**src/rtl/usp_pkg.sv**
```systemverilog
// Shared definitions for the universal shift register: mode codes, FSM states, step function.
// Latency: n/a (package, purely combinational helpers).
// Backpressure: none; the register accepts a command every falling edge.
package usp_pkg;

    // Per-cycle operation codes carried on the mode input.
    localparam logic [2:0] MODE_HOLD = 3'b000;
    localparam logic [2:0] MODE_LOAD = 3'b001;
    localparam logic [2:0] MODE_SHL  = 3'b010;
    localparam logic [2:0] MODE_SHR  = 3'b011;
    localparam logic [2:0] MODE_ROL  = 3'b100;
    localparam logic [2:0] MODE_ROR  = 3'b101;
    localparam logic [2:0] MODE_CLR  = 3'b110;
    localparam logic [2:0] MODE_INV  = 3'b111;

    // Widest register the step function can serve; instances must keep WIDTH at or below this.
    localparam int USP_MAX_W = 64;

    typedef enum logic {
        ST_IDLE  = 1'b0,
        ST_BURST = 1'b1
    } state_e;

    // Next register value for one step of the given mode, on a w-bit register
    // carried in the low bits of a USP_MAX_W vector. LOAD needs the parallel
    // data, so the caller handles it; here it behaves as HOLD.
    function automatic logic [USP_MAX_W-1:0] usp_step(
        input logic [USP_MAX_W-1:0] q,
        input int unsigned          w,
        input logic [2:0]           mode,
        input logic                 sin_l,
        input logic                 sin_r
    );
        logic [USP_MAX_W-1:0] lsb_one;
        logic [USP_MAX_W-1:0] msb_one;
        logic [USP_MAX_W-1:0] mask;
        logic [USP_MAX_W-1:0] r;
        lsb_one = USP_MAX_W'(1);
        msb_one = lsb_one << (w - 1);
        mask    = (w >= USP_MAX_W) ? '1 : ((lsb_one << w) - lsb_one);
        case (mode)
            MODE_SHL: r = (q << 1) | (sin_r ? lsb_one : '0);
            MODE_SHR: r = (q >> 1) | (sin_l ? msb_one : '0);
            MODE_ROL: r = (q << 1) | (((q & msb_one) != '0) ? lsb_one : '0);
            MODE_ROR: r = (q >> 1) | (q[0] ? msb_one : '0);
            MODE_CLR: r = '0;
            MODE_INV: r = ~q;
            default:  r = q;
        endcase
        return r & mask;
    endfunction

endpackage

```
**src/rtl/univ_shift_reg_if.sv**
```systemverilog
// Bundle of command inputs and register outputs of the universal shift register.
// Latency: n/a (wiring only).
// Backpressure: none; busy tells the driver that per-cycle commands are ignored.
// Ports: en/mode/d/sin_l/sin_r (per-cycle ops), burst_* (burst request), q/nq/sout_*/busy/done (status).
interface univ_shift_reg_if #(
    parameter int WIDTH = 8
);
    localparam int CNT_W = $clog2(WIDTH) + 1;

    logic             en;
    logic [2:0]       mode;
    logic [WIDTH-1:0] d;
    logic             sin_l;
    logic             sin_r;
    logic             burst_start;
    logic [CNT_W-1:0] burst_len;
    logic             burst_dir;
    logic             burst_rot;
    logic [WIDTH-1:0] q;
    logic [WIDTH-1:0] nq;
    logic             sout_l;
    logic             sout_r;
    logic             busy;
    logic             done;

    modport master (
        output en, mode, d, sin_l, sin_r, burst_start, burst_len, burst_dir, burst_rot,
        input  q, nq, sout_l, sout_r, busy, done
    );

    modport slave (
        input  en, mode, d, sin_l, sin_r, burst_start, burst_len, burst_dir, burst_rot,
        output q, nq, sout_l, sout_r, busy, done
    );
endinterface

```
**src/rtl/usr_burst_ctl.sv**
```systemverilog
// Burst sequencer: counts N shift/rotate steps, drives busy and a one-cycle done pulse.
// Latency: start edge loads the counter, then one step per falling edge; done on the Nth step.
// Backpressure: burst requests are ignored while a burst is running.
// Ports: burst_start/len/dir/rot in; idle, step_vld, step_mode, busy, done out.
module usr_burst_ctl
    import usp_pkg::*;
#(
    parameter int CNT_W = 4
) (
    input  logic             clk,
    input  logic             rst_n,
    input  logic             burst_start,
    input  logic [CNT_W-1:0] burst_len,
    input  logic             burst_dir,
    input  logic             burst_rot,
    output logic             idle,
    output logic             step_vld,
    output logic [2:0]       step_mode,
    output logic             busy,
    output logic             done
);
    state_e           state_q, state_d;
    logic [CNT_W-1:0] cnt_q, cnt_d;
    logic             dir_q, dir_d;
    logic             rot_q, rot_d;
    logic             busy_q, busy_d;
    logic             done_q, done_d;

    always_comb begin
        state_d = state_q;
        cnt_d   = cnt_q;
        dir_d   = dir_q;
        rot_d   = rot_q;
        busy_d  = busy_q;
        done_d  = 1'b0;
        case (state_q)
            ST_IDLE: begin
                if (burst_start) begin
                    if (burst_len != '0) begin
                        state_d = ST_BURST;
                        busy_d  = 1'b1;
                        cnt_d   = burst_len;
                        dir_d   = burst_dir;
                        rot_d   = burst_rot;
                    end else begin
                        // Empty burst completes immediately without touching q.
                        done_d = 1'b1;
                    end
                end
            end
            ST_BURST: begin
                cnt_d = cnt_q - CNT_W'(1);
                if (cnt_q == CNT_W'(1)) begin
                    state_d = ST_IDLE;
                    busy_d  = 1'b0;
                    done_d  = 1'b1;
                end
            end
            default: state_d = ST_IDLE;
        endcase
    end

    always_ff @(negedge clk) begin
        if (!rst_n) begin
            state_q <= ST_IDLE;
            cnt_q   <= '0;
            dir_q   <= 1'b0;
            rot_q   <= 1'b0;
            busy_q  <= 1'b0;
            done_q  <= 1'b0;
        end else begin
            state_q <= state_d;
            cnt_q   <= cnt_d;
            dir_q   <= dir_d;
            rot_q   <= rot_d;
            busy_q  <= busy_d;
            done_q  <= done_d;
        end
    end

    assign idle      = (state_q == ST_IDLE);
    assign step_vld  = (state_q == ST_BURST);
    assign step_mode = rot_q ? (dir_q ? MODE_ROR : MODE_ROL)
                             : (dir_q ? MODE_SHR : MODE_SHL);
    assign busy      = busy_q;
    assign done      = done_q;
endmodule

```
**src/rtl/univ_shift_reg.sv**
```systemverilog
// Universal WIDTH-bit register: hold/load/shift/rotate/clear/invert plus an N-step burst engine.
// Latency: q updates on the falling edge that applies a command; nq/sout_* follow q combinationally.
// Backpressure: while busy, per-cycle commands and new burst requests are ignored.
// Ports: clk, rst_n (sync, active-low, falling edge), bus (univ_shift_reg_if slave).
module univ_shift_reg
    import usp_pkg::*;
#(
    parameter int WIDTH = 8
) (
    input  logic           clk,
    input  logic           rst_n,
    univ_shift_reg_if.slave bus
);
    localparam int CNT_W = $clog2(WIDTH) + 1;

    logic [WIDTH-1:0] q_q, q_d;
    logic             idle;
    logic             step_vld;
    logic [2:0]       step_mode;

    usr_burst_ctl #(
        .CNT_W (CNT_W)
    ) u_burst_ctl (
        .clk         (clk),
        .rst_n       (rst_n),
        .burst_start (bus.burst_start),
        .burst_len   (bus.burst_len),
        .burst_dir   (bus.burst_dir),
        .burst_rot   (bus.burst_rot),
        .idle        (idle),
        .step_vld    (step_vld),
        .step_mode   (step_mode),
        .busy        (bus.busy),
        .done        (bus.done)
    );

    always_comb begin
        q_d = q_q;
        if (step_vld) begin
            q_d = WIDTH'(usp_step(USP_MAX_W'(q_q), WIDTH, step_mode, bus.sin_l, bus.sin_r));
        end else if (idle && bus.en && !bus.burst_start) begin
            // A burst request in the same cycle wins over the per-cycle command.
            if (bus.mode == MODE_LOAD) begin
                q_d = bus.d;
            end else begin
                q_d = WIDTH'(usp_step(USP_MAX_W'(q_q), WIDTH, bus.mode, bus.sin_l, bus.sin_r));
            end
        end
    end

    always_ff @(negedge clk) begin
        if (!rst_n) begin
            q_q <= '0;
        end else begin
            q_q <= q_d;
        end
    end

    assign bus.q      = q_q;
    assign bus.nq     = ~q_q;
    assign bus.sout_l = q_q[WIDTH-1];
    assign bus.sout_r = q_q[0];
endmodule

```
**src/flat_wrapper.sv**
```systemverilog
// flat-port wrapper written by rule: the top's interface ports become plain ports
module univ_shift_reg_flat import usp_pkg::*;
#(
    parameter int WIDTH = 8
)
  (clk, rst_n, bus_en, bus_mode, bus_d, bus_sin_l, bus_sin_r, bus_burst_start, bus_burst_len, bus_burst_dir, bus_burst_rot, bus_q, bus_nq, bus_sout_l, bus_sout_r, bus_busy, bus_done);
  univ_shift_reg_if #(.WIDTH(WIDTH)) bus_i ();
  input  logic clk;
  input  logic rst_n;
  input wire logic [$bits(bus_i.en)-1:0] bus_en;
  input wire logic [$bits(bus_i.mode)-1:0] bus_mode;
  input wire logic [$bits(bus_i.d)-1:0] bus_d;
  input wire logic [$bits(bus_i.sin_l)-1:0] bus_sin_l;
  input wire logic [$bits(bus_i.sin_r)-1:0] bus_sin_r;
  input wire logic [$bits(bus_i.burst_start)-1:0] bus_burst_start;
  input wire logic [$bits(bus_i.burst_len)-1:0] bus_burst_len;
  input wire logic [$bits(bus_i.burst_dir)-1:0] bus_burst_dir;
  input wire logic [$bits(bus_i.burst_rot)-1:0] bus_burst_rot;
  output wire logic [$bits(bus_i.q)-1:0] bus_q;
  output wire logic [$bits(bus_i.nq)-1:0] bus_nq;
  output wire logic [$bits(bus_i.sout_l)-1:0] bus_sout_l;
  output wire logic [$bits(bus_i.sout_r)-1:0] bus_sout_r;
  output wire logic [$bits(bus_i.busy)-1:0] bus_busy;
  output wire logic [$bits(bus_i.done)-1:0] bus_done;
  assign bus_i.en = bus_en;
  assign bus_i.mode = bus_mode;
  assign bus_i.d = bus_d;
  assign bus_i.sin_l = bus_sin_l;
  assign bus_i.sin_r = bus_sin_r;
  assign bus_i.burst_start = bus_burst_start;
  assign bus_i.burst_len = bus_burst_len;
  assign bus_i.burst_dir = bus_burst_dir;
  assign bus_i.burst_rot = bus_burst_rot;
  assign bus_q = bus_i.q;
  assign bus_nq = bus_i.nq;
  assign bus_sout_l = bus_i.sout_l;
  assign bus_sout_r = bus_i.sout_r;
  assign bus_busy = bus_i.busy;
  assign bus_done = bus_i.done;
  univ_shift_reg #(.WIDTH(WIDTH)) u_core (.clk(clk), .rst_n(rst_n), .bus(bus_i));
endmodule
```
**config.mk**
```make
export PLATFORM = asap7
export DESIGN_NAME = univ_shift_reg_flat
export DESIGN_NICKNAME = d
export VERILOG_FILES = /design/src/rtl/usp_pkg.sv /design/src/rtl/univ_shift_reg_if.sv /design/src/rtl/usr_burst_ctl.sv /design/src/rtl/univ_shift_reg.sv /design/src/flat_wrapper.sv
export SDC_FILE = /design/constraint.sdc
export NUM_CORES = 1
export LEC_CHECK = 0
export BUFFER_PORTS_ARGS = -buffer_cell BUFx2_ASAP7_75t_R
export CAP_MARGIN = 20
export CORE_MARGIN = 2
export CORE_UTILIZATION = 48
export CORNER = TC
export DETAILED_ROUTE_END_ITERATION = 8
export PLACE_DENSITY = 0.84
export SETUP_SLACK_MARGIN = 5.0
export SLEW_MARGIN = 20
export SYNTH_ARGS = -nofsm -noshare
export SYNTH_HDL_FRONTEND = slang
export SYNTH_SLANG_ARGS = --single-unit
```
**constraint.sdc**
```tcl
# times in ps, capacitances in fF
create_clock -name clk -period 220 [get_ports clk]
set_clock_uncertainty 5 [all_clocks]
set_input_delay 11 -clock clk [delete_from_list [all_inputs] [get_ports clk]]
set_output_delay 11 -clock clk [all_outputs]
set_load 1 [all_outputs]
```
# After elaboration in Yosys (flattened, before gate mapping)
# Index checks and enable logic that the tools add are counted.
[totals]
regBits = 17
in_bits = 23
output_inout_bits = 20
[classes]
addsub = 1
eq_ne = 18
n_mux = 27
n_bitwise = 7
reduce_logical = 10
[op_table]
columns = ["op", "n"]
rows = [
  ["case mux 8 bit (6 select lines)", 2],
  ["2-to-1 mux 8 bit", 5],
  ["equality test 3 bit (second input constant)", 8],
  ["NOT 8 bit", 2],
  ["bitwise OR 7 x 8 -> 8 bit", 2],
  ["bitwise OR 8 x 1 -> 8 bit", 2],
  ["2-to-1 mux 1 bit", 13],
  ["equality test 3 x 2 -> 1 bit (second input constant)", 4],
  ["AND reduction 3 bit", 3],
  ["2-to-1 mux 4 bit", 2],
  ["case mux 4 bit (2 select lines)", 1],
  ["nonzero test 8 bit", 1],
  ["!= test 7 x 1 -> 1 bit (second input constant)", 1],
  ["case mux 1 bit (2 select lines)", 3],
  ["equality test 4 x 1 -> 1 bit (second input constant)", 1],
  ["!= test 2 bit (second input constant)", 2],
  ["nonzero test 4 bit", 1],
  ["subtractor 4 x 1 -> 4 bit (second input constant)", 1],
  ["equality test 3 x 1 -> 1 bit (second input constant)", 1],
  ["2-to-1 mux 3 bit", 1],
  ["logical AND 1 bit", 2],
  ["!= test 2 x 1 -> 1 bit (second input constant)", 1],
  ["AND reduction 2 bit", 1],
  ["nonzero test 2 bit", 1],
  ["other kinds (2)", 2],
]

# Depth between registers and ports, before layout
# Gate-level depths: netlist (run 1).
[logic_depth]
word_depth = 6
ltp_mapped = 6
mapped_depth_nobuf = 5

# By module
# Synthesis (run 1) repeated with hierarchy kept, for this count alone.
[hier_totals]
cells_unflattened = 210
hier_area_um2 = 22.614
[by_module_without_submodules]
columns = ["module", "instances", "cells_per_inst", "area_per_inst_um2"]
rows = [
  ["univ_shift_reg", 1, 155, 15.863],
  ["usr_burst_ctl", 1, 55, 6.751],
]

==> reports/metrics.cfg, run 1 <==
[grt]
top_usage_layer = M3
grt_max_degree = 14
grt_pass1_wl_um = 895
grt_use_m4 = 0.0253
grtUsagem3 = 0.133
grt_overflow_total = 0
grt_pass1_vias = 1844
grt_util_m2 = 0.125
track_usage = 0.0633

[timing]
relSlewSlack = 0.841
hold_violations = 0
setup_tns_ps = -1300
tightestPinTransition_ps = 50.9
holdWs_ps = 74.3
fin_ws_ps = -63.8
rsz0062_at_grt = true
setup_viol = 34
finalMaxSlewViolations = 0

[detailed_routing]
drtIter0Drc = 83
drtPass1Iterations = 4
drc = 0
routed_wl_um = 580
antenna_left = 0
viasPerCell = 6.91
post_drt_wl_per_cell_um = 2.06
dr_total_vias = 1942

[setup_path]
reg2reg_depth = 6
reg2reg_from = u_core.bus.q[7]
timing.rr.end = u_core.bus.q[0]
crit_required_ps = 204
crit_start = u_core.bus.q[5]
critPathKind = reg2out
endpoint_kind = output pin
critPathLaunchType = flip-flop
worstPathArrival_ps = 268
path_max_fanout = 3
ff2ff_setup_slack_ps = -1

[min_path]
min-delay-start = u_core.u_burst_ctl.cnt_q[0]
min_path_type = reg2reg
hold_depth = 1
hold_end = u_core.u_burst_ctl.cnt_q[0]

[floorplanning]
start_util = 0.517
core_um2 = 36.9
die_w_um = 10.3
num_rows = 22
die_h_um = 10.3
die_area_um2 = 106
ios = 43

[finish]
finish.utilization = 0.777
syn_to_final_growth_pct = 50.3
final_area_um2 = 28.7
n_antenna_cell = 0
drive_above_1_share = 0.591
layout.nets = 261

[clocking]
numCtsBuffers = 3
clkSlewWorstSetupHoldPaths_ps = 29
clkLatencyLatePin_ps = 47
clock_path_buffers = 2
ctsHtreeMaxLevel = 1
cts_tree = done
clock_sinks = 17
ctsRootBufferMaster = BUFx2

[yosys]
synth.area.top_cells = DFFLQNx1 (26%), AO221x1 (9.9%), OA211x2 (9.2%)
synth_cells = 160
yosys_warnings = 1
synth_area_leader_cell = DFFLQNx1
yosysSeqAreaShare = 0.260
synth_top_area_frac = 0.260
synth_area_um2 = 19.1
syn-num-nets = 183
ys_ff_latch = 17
ys_types = 29
postSynthAreaPerCell_um2 = 0.119

[placement]
dp_slack_ps = -75.3
placed_cell_area_um2 = 25.5
dp_hpwl_um = 425
numPortBuffers = 42
gp_congestion = 0.521

[power]
power_density_nw_per_um2 = 12700
p_leak_nw = 26.6
peakVddDrop_uv = 4850

[status]
violations = setup timing
status = complete, but fails checks

[job]
max_cap_violations = 0

[area by class of cell]
cell class,count,area [um^2]
multi-input cells,103,12.1
inverters,30,1.49
repair buffers,83,8.09
clock buffers,4,0.656
well taps,44,1.28
flip-flops and latches,17,5.04
fillers,176,8.22
[power breakdown]
group | internal (mW) | switching, mW | leakage [nW]
logic | 0.0888 | 0.0667 | 21.5
clock network | 0.0591 | 0.0339 | 0.921
registers | 0.105 | 0.0108 | 4.16
total | 0.252 | 0.111 | 26.6
[worst max-delay path: stages, from the launching register on]
cell,delay (ps)
DFFLQNx2,76
INVx2,15
BUFx3,19
[registers in the layout, summed over array words and instances, names as in the netlist]
register and count:
u_core.u_burst_ctl.rot_q 1, u_core.u_burst_ctl.cnt_q 4, u_core.u_burst_ctl.done 1, u_core.u_burst_ctl.busy 1, u_core.bus.q 8, u_core.u_burst_ctl.step_vld 1
u_core.u_burst_ctl.dir_q 1
[timing repair]
item	4_1_cts	5_1_grt
pin swaps	10	11
resized for setup	48	5
setup buffers	8	4
setup endpoints to repair	34	35
hold buffers	0	0
cloned	1	0
[cell usage in the layout, fill, tap and decap left out]
cell       n
AND4x1     3
OR3x1      5
XOR2x2     1
OA21x2     6
AND5x1     1
BUFx3     58
INVx2     12
INVx1     18
AO22x1     1
BUFx2     18
BUFx12f    4
AOI211x1   1
BUFx6f     6
AND2x4     3
AO21x1     5
AND3x4     1
NOR2x1     5
DFFLQNx2   6
AND3x2     2
NAND2x1   16
AND2x2     1
BUFx24     1
AO221x1   13
OR4x1      2
AO32x1     3
DFFLQNx1  11
OA211x2   15
OR2x2      2
AOI21x1    2
NOR3x1     1
AND3x1     3
OAI21x1    1
AOI221x1   6
NOR2x2     4
[per-stage QoR]
step / power (mW) / instances
after floorplan: 0.203 / 160
after global placement: 0.247 / 265
after detailed placement: 0.250 / 265
after CTS: 0.357 / 278
after global routing: 0.374 / 281
final: 0.364 / 281
[synthesized netlist by cell type]
library cell / count
INVx1: 29
DFFLQNx1: 17
NAND2x1: 16
OA211x2: 15
AO221x1: 13
BUFx2: 7
AND3x1: 6
AOI221x1: 6
OA21x2: 6
AO21x1: 5
NOR2x1: 5
OR3x1: 5
NOR2x2: 4
AND2x2: 3
AND4x1: 3
AO32x1: 3
AOI21x1: 2
BUFx3: 2
OR2x2: 2
OR4x1: 2
AND2x4: 1
AND5x1: 1
AO22x1: 1
AOI211x1: 1
BUFx12f: 1
INVx2: 1
NOR3x1: 1
OAI21x1: 1
XOR2x2: 1
[cells by family (layout without fill, tap and decap cells)]
| family | after synthesis | in the layout | synth area share |
|---|---|---|---|
| buffers and inverters | 40 | 117 | 0.119 |
| XOR/XNOR | 1 | 1 | 0.00841 |
| flip-flops | 17 | 17 | 0.260 |
| AND/OR/NAND/NOR | 49 | 49 | 0.249 |
| AO/OA/AOI/OAI | 53 | 53 | 0.363 |
[per-layer routing]
layer  wire length, um  share of wire  vias to the layer above
M7                   0              0                        -
M6                   0              0                        0
M5                  23          0.040                        0
M4                  70           0.12                       22
M3                 288           0.50                      171
M2                 198           0.34                     1017
M1                   -              -                      732
[how the worst max path moves through the flow]
stage / end / slack, ps / depth (start not counted)
4_1_cts: bus_q[7] / -64 / 2
3_5_place_dp: u_core.bus.q[6] / -75 / 6
5_1_grt: bus_q[0] / -69 / 2
2_1_floorplan: u_core.bus.q[7] / -53 / 6
3_3_place_gp: u_core.bus.q[0] / -70 / 6
6_report: bus_q[5] / -64 / 2
No activity file was read; power rests on OpenSTA's default activity.
==> run 2: changes to the inputs <==
CORE_UTILIZATION = 49   (was 48)
SYNTH_HIERARCHICAL = 1   (was not set)
SYNTH_MINIMUM_KEEP_SIZE = 0   (was not set)
==> reports/metrics.cfg, run 2 <==
[floorplanning]
core_um2 = 43.4
die_h_um = 10.8
num_rows = 24
die_w_um = 10.8
die_area_um2 = 116
start_util = 0.521
ios = 43

[yosys]
yosysSeqAreaShare = 0.219
synth_area_leader_cell = DFFLQNx1
synth_ff_type = DFFLQNx1
synth_area_um2 = 22.6
synth.area.top_cells = DFFLQNx1 (22%), AND3x1 (7.4%), OA21x2 (6.8%)
ys_top_cells_by_count = INVx1 (33), AND3x1 (19), DFFLQNx1 (17)
ys_types = 31
synth_most_common_cell = INVx1
syn-num-nets = 233
synth_top_area_frac = 0.219
postSynthAreaPerCell_um2 = 0.108
ys_ff_latch = 17
synth-async-reset-ratio = 0
synth_cells = 210
yosys_warnings = 34

[status]
status = complete, but fails checks
violations = setup timing

[timing]
holdWs_ps = 72.6
finalMaxSlewViolations = 0
hold_violations = 0
fin_ws_ps = -66.4
rsz0062_at_grt = true
relSlewSlack = 0.786
setup_viol = 33
tightestPinTransition_ps = 68.5

[grt]
grt_max_degree = 14
grt_pass1_vias = 2235
grt_overflow_total = 0
grt_pass1_wl_um = 1110
track_usage = 0.0747

[setup_path]
critPathKind = reg2out
critPathLaunchType = flip-flop
timing.rr.end = u_core/bus.q[0]
crit_required_ps = 204
endpoint_kind = output pin
worstPathArrival_ps = 270
path_max_fanout = 4
ff2ff_setup_slack_ps = -46
reg2reg_from = u_core/u_burst_ctl/rot_q
reg2reg_depth = 6

[detailed_routing]
routed.top_layer = M6
post_drt_wl_per_cell_um = 2.08
drc = 0
antenna_left = 0
dr_total_vias = 2508
routed_wl_um = 740
drtPass1Iterations = 4
wl_m4_um = 103
drtIter0Drc = 85
wl_m3_um = 376
wl_m2_um = 220
viasPerCell = 7.04

[power]
p_seq_frac = 0.298
design_power_total_uw = 387
internal_power_uw = 252
pwr-share-clk = 0.129
peakVddDrop_uv = 3420
swShare = 0.349
combPwrFrac = 0.573
switching_power_uw = 135
power_density_nw_per_um2 = 11100
p_leak_nw = 35.7

[clocking]
cts_hold_buf = 0
cts_tree = done
numCtsBuffers = 3
clkSlewWorstSetupHoldPaths_ps = 28
clock_path_buffers = 2
ctsRootBufferMaster = BUFx2
ctsHtreeMaxLevel = 1
clkLatencyLatePin_ps = 47
clock_sinks = 17

[finish]
largest_register_ffs = 8
layout_commonest_cell = BUFx3
syn_to_final_growth_pct = 54.6
final_cell_mix = BUFx3 (69), BUFx2 (22), INVx1 (20)
drive_above_1_share = 0.594
n_antenna_cell = 0
layout.nets = 332

[placement]
dp_hpwl_um = 495
numPortBuffers = 42
gp_congestion = 0.521

[min_path]
hold_end = u_core/u_burst_ctl/busy
min-delay-start = u_core/u_burst_ctl/busy
hold_depth = 2
min_path_type = reg2reg

[job]
max_cap_violations = 0

==> run 2: cell types whose count changed after synthesis, sizes merged, moves of 2 or more <==
cell    before  now
AND3         6   19
AND2         4   14
OA21         6   15
AO21         5   13
BUF         10   17
NAND2       16    9
OA211       15    8
OR4          2    9
AOI21        2    8
AOI221       6    0
OAI21        1    7
AO221       13    8
INV         30   34
AND5         1    3
==> run 2: critical path, stage by stage (launching register included) <==
cell and delay [ps]:
DFFLQNx2 77, INVx2 16, BUFx3 20
==> run 2: worst max-delay path by stage <==
| stage | start | endpoint | depth (start not counted) | slack (ps) |
|---|---|---|---|---|
| finish | u_core/bus.q[6] | bus_q[6] | 2 | -66 |
| global route | u_core/bus.q[7] | bus_sout_l | 2 | -70 |
| CTS | u_core/bus.q[7] | bus_sout_l | 2 | -65 |
| detailed placement | bus_mode[1] | u_core/bus.q[0] | 6 | -94 |
| floorplan | bus_mode[2] | u_core/bus.q[0] | 7 | -93 |
| global placement | bus_mode[1] | u_core/bus.q[0] | 6 | -90 |
==> run 2: layout make-up <==
class	count	area, um^2
clock buffer	4	0.292
fill	180	8.43
inverter	34	1.72
timing repair buffer	111	11.2
sequential	17	5.00
tap	48	1.40
multi-input combinational	142	15.4
==> run 2: per-stage QoR <==
| step | instance area, um^2 | setup WS, ps | util | TNS (ps) | std cells |
|---|---|---|---|---|---|
| 2_1_floorplan | 23.0 | -92.8 | - | -880 | 210 |
| 5_1_grt | 35.0 | -70.2 | 0.806 | -1552 | 356 |
| 6_report | 35.0 | -66.4 | 0.806 | -1434 | 356 |
| 3_5_place_dp | 30.7 | -93.7 | 0.708 | -1226 | 334 |
| 4_1_cts | 34.1 | -65.0 | 0.786 | -1370 | 349 |
| 3_3_place_gp | 30.7 | -89.7 | 0.708 | -1199 | 334 |
==> run 2: kinds of logic after synthesis <==
group                    Yosys count  share of synthesized area
adder cells (fa/ha/maj)            1                    0.00580
XOR/XNOR                           3                     0.0213
buffers and inverters             51                      0.128
flip-flops                        17                      0.219
AO/OA/AOI/OAI                     65                      0.325
AND/OR/NAND/NOR                   73                      0.301
==> run 2: timing repair <==
action                                  CTS  global route
pin swaps                                24            14
endpoints found under the setup margin   35            36
setup buffers                            10             7
hold endpoints to repair                  0             0
cloned                                    1             0
resized for setup                        62             6
==> run 2: routing by layer <==
metal,vias to the layer above,GRT usage
M7,-,0
M1,932,-
M2,1286,0.147
M3,241,0.165
M6,0,0
M5,2,0.0175
M4,47,0.0287
==> run 2: power by group through the flow <==
stage	registers, mW	logic [mW]	clock network, mW
after floorplan	0.121	0.119	0
after global placement	0.118	0.182	0
after detailed placement	0.118	0.184	0
after CTS	0.115	0.210	0.0496
after global routing	0.116	0.229	0.0521
final	0.115	0.222	0.0498
==> run 3: changes to the inputs <==
TNS_END_PERCENT = 20   (was not set)
==> reports/metrics.cfg, run 3 (synthesis gave the netlist of run 2 again) <==
[grt]
grt_overflow_total = 0
grt_pass1_wl_um = 1040
grt_pass1_vias = 2169
track_usage = 0.0706
grt_max_degree = 14

[setup_path]
critPathLaunchType = flip-flop
path_max_fanout = 3
critical-path-slowest-cell = DFFLQNx1
critPathKind = reg2out
endpoint_kind = output pin
cp_cell_sequence = INVx2 > BUFx3
max_stage_delay_ps = 75
worstPathArrival_ps = 270
crit_required_ps = 204

[power]
power_density_nw_per_um2 = 11500
peakVddDrop_uv = 3000
p_leak_nw = 33.9

[clocking]
cts_hold_buf = 0
numCtsBuffers = 3
clock_sinks = 17
ctsHtreeMaxLevel = 1
clock_path_buffers = 2
cts_tree = done
clkSlewWorstSetupHoldPaths_ps = 27
ctsRootBufferMaster = BUFx2
clkLatencyLatePin_ps = 48

[floorplanning]
core_um2 = 43.4
ios = 43
die_area_um2 = 116
start_util = 0.521
num_rows = 24
die_h_um = 10.8
die_w_um = 10.8

[detailed_routing]
antenna_left = 0
wl_m4_um = 73
drc = 0
routed_wl_um = 662
wl_m2_um = 213
wl_m3_um = 329
drtPass1Iterations = 4
dr_total_vias = 2366
viasPerCell = 6.74
drtIter0Drc = 74
post_drt_wl_per_cell_um = 1.89

[finish]
drive_above_1_share = 0.531
final_cell_mix = BUFx3 (72), INVx1 (30), AND3x1 (19)
finish.utilization = 0.779
fin_cells = 351
largest_register_ffs = 8
layout.nets = 327
syn_to_final_growth_pct = 49.4
layout_commonest_cell = BUFx3
n_antenna_cell = 0

[placement]
dp_slack_ps = -93.1
gp_congestion = 0.571
numPortBuffers = 42
dp_cells = 342
dp_hpwl_um = 497

[timing]
rsz0062_at_grt = true
fin_ws_ps = -66.4
setup_tns_ps = -1450
tightestPinTransition_ps = 50.5
relSlewSlack = 0.842
hold_violations = 0
holdWs_ps = 74.2
setup_viol = 34
finalMaxSlewViolations = 0

[job]
max_cap_violations = 0

[status]
status = complete, but fails checks
violations = setup timing

[min_path]
min_path_type = reg2reg

## run 3: worst max-delay path, delay by kind of cell, from the launching register on
kind,cells,cell delay (ps)
flip-flops,1,75
buffers and inverters,2,37
## run 3: routing by layer
metal | global-route usage | share of wire
M2 | 0.141 | 0.32
M3 | 0.152 | 0.50
M4 | 0.0209 | 0.11
M5 | 0.0258 | 0.069
M6 | 0 | 0
M7 | 0 | 0
## run 3: final timing paths
| check | from | endpoint | slack, ps | cells after the start |
|---|---|---|---|---|
| max | u_core/bus.q[0] | bus_q[0] | -66 | 2 |
| min | u_core/u_burst_ctl/busy | u_core/u_burst_ctl/busy | 74 | 2 |
| max reg2reg | u_core/u_burst_ctl/rot_q | u_core/bus.q[0] | -42 | 7 |
| min reg2reg | u_core/u_burst_ctl/busy | u_core/u_burst_ctl/busy | 74 | 2 |
## run 3: layout make-up
class | instances | area (um^2)
Clock buffer | 4 | 0.423
Sequential cell | 17 | 4.96
Fill cell | 186 | 9.61
Timing Repair Buffer | 106 | 10.6
Tap cell | 48 | 1.40
Inverter | 34 | 1.55
Multi-Input combinational cell | 142 | 14.9
## run 3: timing repair
item | CTS | global route
setup endpoints to repair | 35 | 35
pin swaps | 9 | 6
setup buffers | 3 | 2
gates resized for setup | 52 | 4
## run 3: through the flow
stage | power, mW | area [um^2]
floorplan | 0.237 | 22.8
global placement | 0.303 | 31.2
detailed placement | 0.305 | 31.2
CTS | 0.384 | 33.4
global route | 0.400 | 33.8
finish | 0.387 | 33.8
## run 3: power by group
| part | internal (mW) | total [mW] | switching (mW) |
|---|---|---|---|
| Combinational | 0.122 | 0.211 | 0.0888 |
| Clock | 0.0331 | 0.0637 | 0.0306 |
| Sequential | 0.104 | 0.113 | 0.00858 |
